## src/rtl/note_arranger_pkg.sv

```systemverilog
// Shared constants, state encoding and helpers for the note arranger and its beat source.
package note_arranger_pkg;

    localparam int unsigned CMD_W      = 16;
    localparam int unsigned ADV_BIT    = 15;
    localparam int unsigned NOTE_MSB   = 14;
    localparam int unsigned NOTE_LSB   = 9;
    localparam int unsigned DUR_MSB    = 8;
    localparam int unsigned DUR_LSB    = 3;
    localparam int unsigned NUM_VOICES = 3;
    localparam int unsigned NOTE_W     = NOTE_MSB - NOTE_LSB + 1;
    localparam int unsigned DUR_W      = DUR_MSB - DUR_LSB + 1;

    typedef enum logic [1:0] {
        ST_IDLE       = 2'd0,
        ST_WAIT_VOICE = 2'd1,
        ST_REST       = 2'd2
    } arr_state_e;

    typedef struct packed {
        logic [NOTE_W-1:0] note;
        logic [DUR_W-1:0]  dur;
    } voice_cmd_t;

    // One-hot grant of the lowest-numbered voice whose busy flag is clear; zero when all are busy.
    function automatic logic [NUM_VOICES-1:0] lowest_free(input logic [NUM_VOICES-1:0] busy);
        logic [NUM_VOICES-1:0] free;
        free = ~busy;
        return free & (~free + NUM_VOICES'(1));
    endfunction

endpackage

```

## src/rtl/note_arranger.sv

```systemverilog
// Dispatches note commands to the lowest free voice and times rest/advance commands in beats.
module note_arranger
    import note_arranger_pkg::*;
(
    input  logic                clk,
    input  logic                reset,
    input  logic                load_new_note,
    input  logic [CMD_W-1:0]    note_to_load,
    input  logic                play_enable,
    input  logic                beat,
    output logic                note_1_load,
    output logic [NOTE_W-1:0]   note_1,
    output logic [DUR_W-1:0]    note_1_duration,
    input  logic                note_1_done,
    output logic                note_2_load,
    output logic [NOTE_W-1:0]   note_2,
    output logic [DUR_W-1:0]    note_2_duration,
    input  logic                note_2_done,
    output logic                note_3_load,
    output logic [NOTE_W-1:0]   note_3,
    output logic [DUR_W-1:0]    note_3_duration,
    input  logic                note_3_done,
    output logic                note_done,
    output logic                advance_time
);

    arr_state_e                         state_q, state_d;
    logic [NUM_VOICES-1:0]              busy_q, busy_d;
    logic [DUR_W-1:0]                   rest_q, rest_d;
    voice_cmd_t                         pend_q, pend_d;
    logic [NUM_VOICES-1:0]              load_q, load_d;
    logic [NUM_VOICES-1:0][NOTE_W-1:0]  note_q, note_d;
    logic [NUM_VOICES-1:0][DUR_W-1:0]   dur_q, dur_d;
    logic                               done_q, done_d;
    logic                               adv_q, adv_d;

    logic [NUM_VOICES-1:0]              voice_done;
    logic [NUM_VOICES-1:0]              grant;
    voice_cmd_t                         new_cmd;
    voice_cmd_t                         disp_cmd;
    logic                               dispatch;
    logic                               unused_cmd_bits;

    assign voice_done      = {note_3_done, note_2_done, note_1_done};
    assign grant           = lowest_free(busy_q);
    assign new_cmd         = '{note: note_to_load[NOTE_MSB:NOTE_LSB], dur: note_to_load[DUR_MSB:DUR_LSB]};
    assign unused_cmd_bits = ^note_to_load[DUR_LSB-1:0];

    always_comb begin
        state_d  = state_q;
        busy_d   = busy_q & ~voice_done;
        rest_d   = rest_q;
        pend_d   = pend_q;
        load_d   = '0;
        note_d   = note_q;
        dur_d    = dur_q;
        done_d   = 1'b0;
        adv_d    = 1'b0;
        dispatch = 1'b0;
        disp_cmd = pend_q;

        case (state_q)
            ST_IDLE: begin
                if (load_new_note) begin
                    if (note_to_load[ADV_BIT]) begin
                        if (new_cmd.dur == '0) begin
                            adv_d  = 1'b1;
                            done_d = 1'b1;
                        end else begin
                            rest_d  = new_cmd.dur;
                            state_d = ST_REST;
                        end
                    end else if (|grant) begin
                        dispatch = 1'b1;
                        disp_cmd = new_cmd;
                    end else begin
                        pend_d  = new_cmd;
                        state_d = ST_WAIT_VOICE;
                    end
                end
            end
            ST_WAIT_VOICE: begin
                if (|grant) begin
                    dispatch = 1'b1;
                    state_d  = ST_IDLE;
                end
            end
            ST_REST: begin
                if (beat && play_enable) begin
                    rest_d = rest_q - DUR_W'(1);
                    if (rest_q == DUR_W'(1)) begin
                        adv_d   = 1'b1;
                        done_d  = 1'b1;
                        state_d = ST_IDLE;
                    end
                end
            end
            default: state_d = ST_IDLE;
        endcase

        // A load to a voice overrides a same-cycle done pulse from that voice.
        if (dispatch) begin
            load_d = grant;
            done_d = 1'b1;
            for (int unsigned v = 0; v < NUM_VOICES; v++) begin
                if (grant[v]) begin
                    note_d[v] = disp_cmd.note;
                    dur_d[v]  = disp_cmd.dur;
                    busy_d[v] = 1'b1;
                end
            end
        end
    end

    always_ff @(posedge clk or posedge reset) begin
        if (reset) begin
            state_q <= ST_IDLE;
            busy_q  <= '0;
            rest_q  <= '0;
            pend_q  <= '0;
            load_q  <= '0;
            note_q  <= '0;
            dur_q   <= '0;
            done_q  <= 1'b0;
            adv_q   <= 1'b0;
        end else begin
            state_q <= state_d;
            busy_q  <= busy_d;
            rest_q  <= rest_d;
            pend_q  <= pend_d;
            load_q  <= load_d;
            note_q  <= note_d;
            dur_q   <= dur_d;
            done_q  <= done_d;
            adv_q   <= adv_d;
        end
    end

    assign note_1_load     = load_q[0];
    assign note_2_load     = load_q[1];
    assign note_3_load     = load_q[2];
    assign note_1          = note_q[0];
    assign note_2          = note_q[1];
    assign note_3          = note_q[2];
    assign note_1_duration = dur_q[0];
    assign note_2_duration = dur_q[1];
    assign note_3_duration = dur_q[2];
    assign note_done       = done_q;
    assign advance_time    = adv_q;

endmodule

```

## config.mk

```make
export PLATFORM = asap7
export DESIGN_NAME = note_arranger
export DESIGN_NICKNAME = d
export VERILOG_FILES = /design/src/rtl/note_arranger_pkg.sv /design/src/rtl/note_arranger.sv
export SDC_FILE = /design/constraint.sdc
export NUM_CORES = 1
export LEC_CHECK = 0
export BUFFER_PORTS_ARGS = -buffer_cell BUFx2_ASAP7_75t_R
export CAP_MARGIN = 20
export CORE_MARGIN = 2
export CORE_UTILIZATION = 61
export CORNER = BC
export CTS_CLUSTER_DIAMETER = 5
export DETAILED_ROUTE_END_ITERATION = 10
export GPL_ROUTABILITY_DRIVEN = 0
export PLACE_DENSITY = 0.86
export SYNTH_ARGS = -nofsm -noshare
export SYNTH_HDL_FRONTEND = slang
export SYNTH_SLANG_ARGS = --single-unit
```

## constraint.sdc

```tcl
# times in ps, capacitances in fF
create_clock -name clk -period 490 [get_ports clk]
set_input_delay 49 -clock clk [delete_from_list [all_inputs] [get_ports clk]]
set_output_delay 49 -clock clk [all_outputs]
set_load 1 [all_outputs]
```

After elaboration in Yosys (flattened, before gate mapping)
Index checks and enable logic that the tools add are counted.
- bits in registers: 64
- input bits: 24
- output and inout bits: 41
- $add $sub $neg: 2
- equal/unequal tests: 11
- muxes and demuxes: 33
- bitwise gates (word level): 7
- reductions and logical operators: 11
- operators by type and width (kind ; number):
    12-bit two-way mux ; 4
    6-bit two-way mux ; 4
    2-bit two-way mux ; 7
    1-bit two-way mux ; 12
    2-bit != test, second input constant ; 6
    6-bit one-hot mux with 2 select lines ; 1
    3-bit NOT ; 3
    3-bit bitwise AND ; 2
    6-bit by 1-bit == test with 1-bit output, second input constant ; 1
    6-bit logical NOT ; 1
    3-bit two-way mux ; 2
    3-bit != test, second input constant ; 2
    2-bit one-hot mux with 3 select lines ; 1
    2-bit AND reduction ; 3
    6-bit AND reduction ; 1
    6-bit by 1-bit subtractor with 6-bit output, second input constant ; 1
    5-bit AND reduction ; 1
    1-bit one-hot mux with 2 select lines ; 2
    4-bit AND reduction ; 1
    3-bit by 1-bit adder with 3-bit output, second input constant ; 1
    3-bit OR reduction ; 1
    2-bit by 1-bit == test with 1-bit output, second input constant ; 1
    2-bit == test, second input constant ; 1
    2-bit logical NOT ; 1
    3 further kinds ; 4

Longest topological paths before layout
Gate-level depths: netlist of run 1.
- word-level depth: 10
- gate-level depth with buffers: 8
- mapped depth without buffers: 5

Least setup slack after synthesis of run 1
No wires, ideal clock.
- path type: reg2reg
- from: reg busy_q[0]
- to: reg pend_q[11] (netlist name)
- library setup time: 14.7 ps
- data arrival time: 176.3 ps
- required time: 475.3 ps
- path slack: 299.0 ps
- cell stages (with the launch flop): 7
- buffers on the path: 2
- cell sequence: DFFASRHQNx1 -> OR3x1 -> OR4x1 -> BUFx2 -> BUFx3 -> NAND2x1 -> OA21x2
- longest elaborated chain between the ends: 7
- ends and longest elaborated chain (element ; line ; RTL):
    start, declared ; note_arranger.sv:28 ; logic [NUM_VOICES-1:0] busy_q, busy_d;
    start signal, assigned ; note_arranger.sv:128 ; busy_q <= busy_d;
    3-bit NOT (*) ; note_arranger_pkg.sv:28 ; free = ~busy;
    3-bit NOT ; note_arranger_pkg.sv:29 ; return free & (~free + NUM_VOICES'(1));
    3-bit by 1-bit adder with 3-bit output ; note_arranger_pkg.sv:29 ;
    3-bit bitwise AND (*) ; note_arranger_pkg.sv:29 ;
    3-bit OR reduction (*) ; note_arranger.sv:73 ; end else if (|grant) begin
    1-bit NOT (no line) (*) ; n/a ;
    4-bit AND reduction (no line) (*) ; n/a ;
    end signal, assigned ; note_arranger.sv:130 ; pend_q <= pend_d;
    end, declared ; note_arranger.sv:30 ; voice_cmd_t pend_q, pend_d;
Mark *: on every way between the ends. The rest lies on a longest branch, timed or not.
A chain may end at the register's enable or synchronous reset.

Final worst setup path of run 1
- from: reg state_q[0]
- to: reg note_q (netlist bit note_3[1])
- longest elaborated chain between the ends: 3
- elaborated cells on any way between the ends: 5
- those cells by class: eq/ne (1); mux (2); reduce/logical (2)
- ends and longest elaborated chain (element ; line ; RTL):
    start, declared ; note_arranger.sv:27 ; arr_state_e state_q, state_d;
    start signal, assigned ; note_arranger.sv:127 ; state_q <= state_d;
    2-bit by 1-bit == test with 1-bit output / 2-bit logical NOT (equally long branches) ; note_arranger.sv:62 ; case (state_q)
    1-bit one-hot mux with 2 select lines ; note_arranger.sv:62 ;
    2-bit AND reduction (no line) ; n/a ;
    end signal, assigned ; note_arranger.sv:132 ; note_q <= note_d;
    end, declared ; note_arranger.sv:32 ; logic [NUM_VOICES-1:0][NOTE_W-1:0] note_q, note_d;
Several ways; a longest one is shown, not always the timed one.

==> impl_metrics.env, run 1 <==
export IMPL_slew_headroom_pct=35.6
export IMPL_hold_path_class="in -> reg"
export IMPL_syn_inst=311
export IMPL_drt_initial_drc_count=92
export IMPL_fin_crit_ps=249
export IMPL_first_pass_iters=3
export IMPL_synth_seq_area_share_pct=53.4
export IMPL_reg2reg_to="note_3[1]"
export IMPL_path_class="reg -> reg"
export IMPL_synthAdderAreaFrac_pct=0
export IMPL_report_final_hold_viol_count=0
export IMPL_cts_hold_buf=0
export IMPL_wl_m4_um=96
export IMPL_hp_start="note_3_done"
export IMPL_multi_input_area_um2=17.0
export IMPL_syn_area_um2=45.4
export IMPL_finalInstanceArea_um2=54.5
export IMPL_peakVddDrop_mv=2.92
export IMPL_synth_xor_area_share_pct=0
export IMPL_row_count=31
export IMPL_worst_pin_slew_ps=206
export IMPL_grt_usage_pct=6.70
export IMPL_pin_count=65
export IMPL_dieWidth_um=12.6
export IMPL_cts_repair_resized=0
export IMPL_avgViaCountPerCell=6.13
export IMPL_synth_cell_types=31
export IMPL_synth_area_leaders="DFFASRHQNx1 53%, AND2x2 7.7%, OA21x2 6.1%"
export IMPL_wl_um=861
export IMPL_htree_num_levels=3
export IMPL_start_kind="flop"
export IMPL_ys_ff_latch=64
export IMPL_synth_warnings=1
export IMPL_io_buffers=61
export IMPL_synth_top_cell_by_area="DFFASRHQNx1"
export IMPL_place_area_um2=52.9
export IMPL_reg2regPathDepth=5
export IMPL_grt_max_degree=65
export IMPL_grt_pass1_vias=2791
export IMPL_drv_slew=0
export IMPL_endpoint="note_3[1]"
export IMPL_n_antenna_cell=0
export IMPL_dieHeight_um=12.6
export IMPL_synth_simple_gate_area_share_pct=17.6
export IMPL_synth_comb_area_leader="compound AO/OA/AOI/OAI gates"
export IMPL_layout_drive_gt1_share_pct=39.8
export IMPL_power_leakage_nw=27.1
export IMPL_syn_avg_cell_area_um2=0.146
export IMPL_fmax_ghz=4.01
export IMPL_synth_compound_area_share_pct=20.0
export IMPL_fin_nets=456
export IMPL_skew_ps=3.84
export IMPL_fin_crit_sh_pct=50.9
export IMPL_crit_fanout=24
export IMPL_fill_cells=386
export IMPL_postCtsSetupRepairBufs=0
export IMPL_m3_length_um=419
export IMPL_seqCellArea_um2=24.3
export IMPL_cp_startpoint="state_q[0]"
export IMPL_finalSetupViolCount=0
export IMPL_drt_m2_wl_um=307
export IMPL_initial_core_util_pct=63.6
export IMPL_status="completed"
export IMPL_cts_tree="done"
export IMPL_insertion_delay_ps=45
export IMPL_rr_startpoint="state_q[0]"
export IMPL_arrival_ps=281
export IMPL_end_kind="flop"
export IMPL_tns_ps=0
export IMPL_grt_pass1_wl_um=1400
export IMPL_root_buffer="BUFx2"
export IMPL_wl_per_cell_um=1.73
export IMPL_antenna_left=0
export IMPL_dieArea_um2=159
export IMPL_top_layer="M5"
export IMPL_synth_top_area_share_pct=53.4
export IMPL_p_per_area_mw_per_mm2=13100
export IMPL_area_growth_pct=19.9
export IMPL_cts_made_buffers=9
export IMPL_rsz0062_at_grt="no"
export IMPL_cts_buffer_depth=2
export IMPL_num_vias=3060
export IMPL_coreArea_um2=71.4
export IMPL_clk_pin_slew_ps=24
export IMPL_overflow=0
export IMPL_drc_errors=0
export IMPL_drv_cap=0
export IMPL_dpl_hpwl_um=644
export IMPL_regToRegSetupSlack_ps=241
export IMPL_worstPathRequired_ps=522
export IMPL_clock_sinks=64
[registers in the layout, indices dropped and copies added (netlist names)]
register         count
advance_time         1
busy_q               3
load_q               3
note_1               6
note_1_duration      6
note_2               6
note_2_duration      6
note_3               6
note_3_duration      6
note_done            1
pend_q              12
rest_q               6
state_q              2
[cell usage after synthesis]
cell         number
OR3x4             1
AO22x1            3
NAND2x1          29
BUFx2             3
AO22x2            2
BUFx4f            2
BUFx3             5
OR4x2             1
NOR3x1            1
AO32x1            1
OA21x2           27
AND4x2            1
OAI22x1           1
OR4x1             4
BUFx12f           1
OAI21x1           7
DFFASRHQNx1      64
AND3x1            4
AO21x1           26
NAND2x2           1
BUFx6f            3
INVx1            54
TIEHIx1           1
AND2x2           40
OR5x2             1
NOR2x1            2
AO21x2           20
OR5x1             1
OR3x1             1
AOI21x1           2
INVx2             2
[report_power, final]
part,switching [mW],internal [mW]
sequential,0.0314,0.261
combinational,0.123,0.160
clock,0.0691,0.0698
total,0.223,0.491
[critical path: stages, from the launching register on]
cell and delay [ps]:
DFFASRHQNx1 69, NAND2x2 15, OR4x1 81, NAND2x1 24, OA21x2 22, AO21x2 17
[layer usage]
layer	up-vias	GRT usage, %
M1	1165	-
M2	1671	14.8
M3	181	13.2
M4	43	2.21
M5	0	2.59
M6	0	0
M7	-	0
[layout make-up]
| cell class | count | area share (%) |
|---|---|---|
| clock buffer | 15 | 2.78 |
| clock inverter | 1 | 0.161 |
| inverter | 56 | 4.58 |
| multi-input combinational | 176 | 31.3 |
| sequential | 64 | 44.6 |
| tap | 62 | 3.32 |
| tie | 64 | 5.14 |
| timing repair buffer | 61 | 8.17 |
[cell usage in the layout (no fill, tap or decap), drive strengths merged]
cell       instances
NOR2               2
AND4               1
NAND2             30
AOI21              2
NOR3               1
AND3               4
DFFASRHQN         64
INV               57
OR3                2
AND2              40
OR4                5
BUF               76
OR5                2
AO32               1
TIEHI             64
OA21              27
OAI21              7
AO21              46
OAI22              1
AO22               5
[through the flow]
stage,utilization [%],worst slack (ps),instances,hold slack [ps],power [mW]
2_1_floorplan,-,299,374,43.5,0.513
3_3_place_gp,74.0,251,483,45.6,0.578
3_5_place_dp,74.0,248,483,46.8,0.582
4_1_cts,76.3,244,499,6.17,0.716
5_1_grt,76.3,231,499,3.43,0.739
6_report,76.3,241,499,6.37,0.714
[worst min path at each step]
stage | endpoint | slack [ps] | depth (start not counted)
final | busy_q[2] | 6 | 2
after global routing | busy_q[2] | 3 | 2
after CTS | busy_q[2] | 6 | 2
after detailed placement | busy_q[2] | 47 | 1
after global placement | busy_q[2] | 46 | 1
after floorplan | busy_q[2] | 44 | 1
[logic make-up after synthesis]
logic type,count (synthesis)
compound gates,89
simple gates,87
buf+inv,70
flops,64
other cells,1
Note: power is estimated with default switching activity, not from simulation.
==> run 2, diff against run 1 <==
- CORE_UTILIZATION: 61 -> 56
- PLACE_DENSITY: 0.86 -> 0.8
- clock period: 490 -> 230 ps (I/O delays scaled with it)
==> run 2 against run 1 <==
Worst hold slack lost 2.7 ps; utilization fell by 2.9 points; routed wire length down 0.12%; sequential share of layout area is 1.6 points lower; fmax increased by 20%; via count up 1.4%; die area is 6.1% higher; register-to-register slack worse by 220 ps; first-iteration DRC count grew 58%; critical path depth is 1 lower; clock power increased by 110%; worst setup slack got worse by 220 ps.
==> impl_metrics.env, run 2 (same netlist as run 1, synthesis figures left out) <==
export IMPL_coreArea_um2=77.0
export IMPL_clock_sinks=64
export IMPL_power_leakage_nw=28.9
export IMPL_slew_headroom_pct=61.5
export IMPL_regToRegSetupSlack_ps=22
export IMPL_largest_register="pend_q"
export IMPL_grt_usage_pct=6.32
export IMPL_wl_m4_um=91
export IMPL_pin_count=65
export IMPL_p_per_area_mw_per_mm2=27000
export IMPL_grt_max_degree=65
export IMPL_first_pass_iters=4
export IMPL_wl_per_cell_um=1.63
export IMPL_dieWidth_um=13.0
export IMPL_layout_drive_gt1_share_pct=43.1
export IMPL_report_final_hold_viol_count=0
export IMPL_grt_pass1_wl_um=1370
export IMPL_grt_pass1_vias=2794
export IMPL_clk_pin_slew_ps=23
export IMPL_m3_length_um=403
export IMPL_dieHeight_um=13.0
export IMPL_start_kind="flop"
export IMPL_cts_made_buffers=9
export IMPL_seqCellArea_um2=24.3
export IMPL_final_common_cell="BUFx2"
export IMPL_worst_pin_slew_ps=123
export IMPL_fin_crit_ps=208
export IMPL_fin_nets=481
export IMPL_cts_repair_resized=0
export IMPL_fill_cells=418
export IMPL_avgViaCountPerCell=5.90
export IMPL_io_buffers=61
export IMPL_initial_core_util_pct=59.0
export IMPL_dieArea_um2=169
export IMPL_largest_register_ffs=12
export IMPL_tns_ps=0
export IMPL_cts_buffer_depth=2
export IMPL_multi_input_area_um2=17.0
export IMPL_finalSetupViolCount=0
export IMPL_drc_errors=0
export IMPL_skew_ps=3.07
export IMPL_dpl_hpwl_um=639
export IMPL_n_antenna_cell=0
export IMPL_overflow=0
export IMPL_crit_fanout=14
export IMPL_final_cell_mix="92 x BUFx2, 64 x DFFASRHQNx1, 64 x TIEHIx1"
export IMPL_root_buffer="BUFx2"
export IMPL_worstPathRequired_ps=261
export IMPL_status="completed"
export IMPL_antenna_left=0
export IMPL_insertion_delay_ps=44
export IMPL_htree_num_levels=3
export IMPL_path_class="reg -> reg"
export IMPL_rsz0062_at_grt="no"
export IMPL_drv_cap=0
export IMPL_end_kind="flop"
export IMPL_area_growth_pct=24.4
export IMPL_fmax_ghz=4.81
export IMPL_hold_path_class="in -> reg"
export IMPL_drv_slew=0
export IMPL_drt_m2_wl_um=328
export IMPL_arrival_ps=239
export IMPL_wl_um=860
export IMPL_fin_crit_sh_pct=90.4
export IMPL_holdWs_ps=3.70
export IMPL_num_vias=3102
export IMPL_row_count=32
export IMPL_cts_tree="done"
export IMPL_drt_initial_drc_count=145
export IMPL_peakVddDrop_mv=6.51
-- run 2: cell count changes in the layout (fill, tap and decap cells not counted) --
cell	before	now
BUFx3	0	5
BUFx6f	0	1
BUFx2	73	92
-- run 2: power breakdown --
group | switching [mW] | internal [mW] | total, mW | leakage (nW)
clock network | 0.146 | 0.149 | 0.295 | 1.20
logic | 0.261 | 0.348 | 0.609 | 20.0
registers | 0.0669 | 0.555 | 0.622 | 7.69
total | 0.474 | 1.05 | 1.53 | 28.9
-- run 2: final timing paths --
check	from	to	cells after the start
worst min register to register	busy_q[2]	busy_q[2]	1
min in group asynchronous	reset	note_1[5]	4
worst min-delay path	note_to_load[10]	pend_q[7]	3
worst max-delay path	state_q[1]	note_1_duration[0]	4
max in group asynchronous	reset	rest_q[5]	4
worst max register to register	state_q[1]	note_1_duration[0]	4
-- run 2: what timing repair did --
action	CTS	global route
setup buffers	0	0
hold buffers	19	0
hold endpoints to repair	23	0
-- run 2: worst max-delay path, stage by stage, from the launching register on --
cell and delay [ps]:
DFFASRHQNx1 58, INVx2 22, OR3x4 47, INVx1 37, AO21x2 25
-- run 2: final cells by class --
| cell class | instances | share of cell area (%) |
|---|---|---|
| Timing Repair Buffer | 86 | 11.4 |
| Clock buffer | 15 | 2.68 |
| Tie cell | 64 | 4.96 |
| Clock inverter | 1 | 0.155 |
| Sequential cell | 64 | 43.0 |
| Inverter | 56 | 4.41 |
| Tap cell | 64 | 3.30 |
| Multi-Input combinational cell | 176 | 30.2 |
-- run 2: stage by stage --
step	instance area, um2	utilization, %	instances	setup WS [ps]	power (mW)
detailed placement	53.5	69.5	491	27.8	1.24
floorplan	48.2	-	374	39.0	1.09
finish	56.5	73.4	526	22.2	1.53
global placement	53.5	69.5	491	29.0	1.23
CTS	56.5	73.4	526	22.8	1.53
global route	56.5	73.4	526	16.0	1.58
-- run 2: layer usage --
layer / vias up / part of all wire, % / GRT usage, %
M2: 1662 / 38 / 14.5
M1: 1215 / - / -
M6: 0 / 0 / 0
M3: 180 / 47 / 12.3
M4: 45 / 11 / 2.05
M7: - / 0 / 0
M5: 0 / 4.3 / 2.10
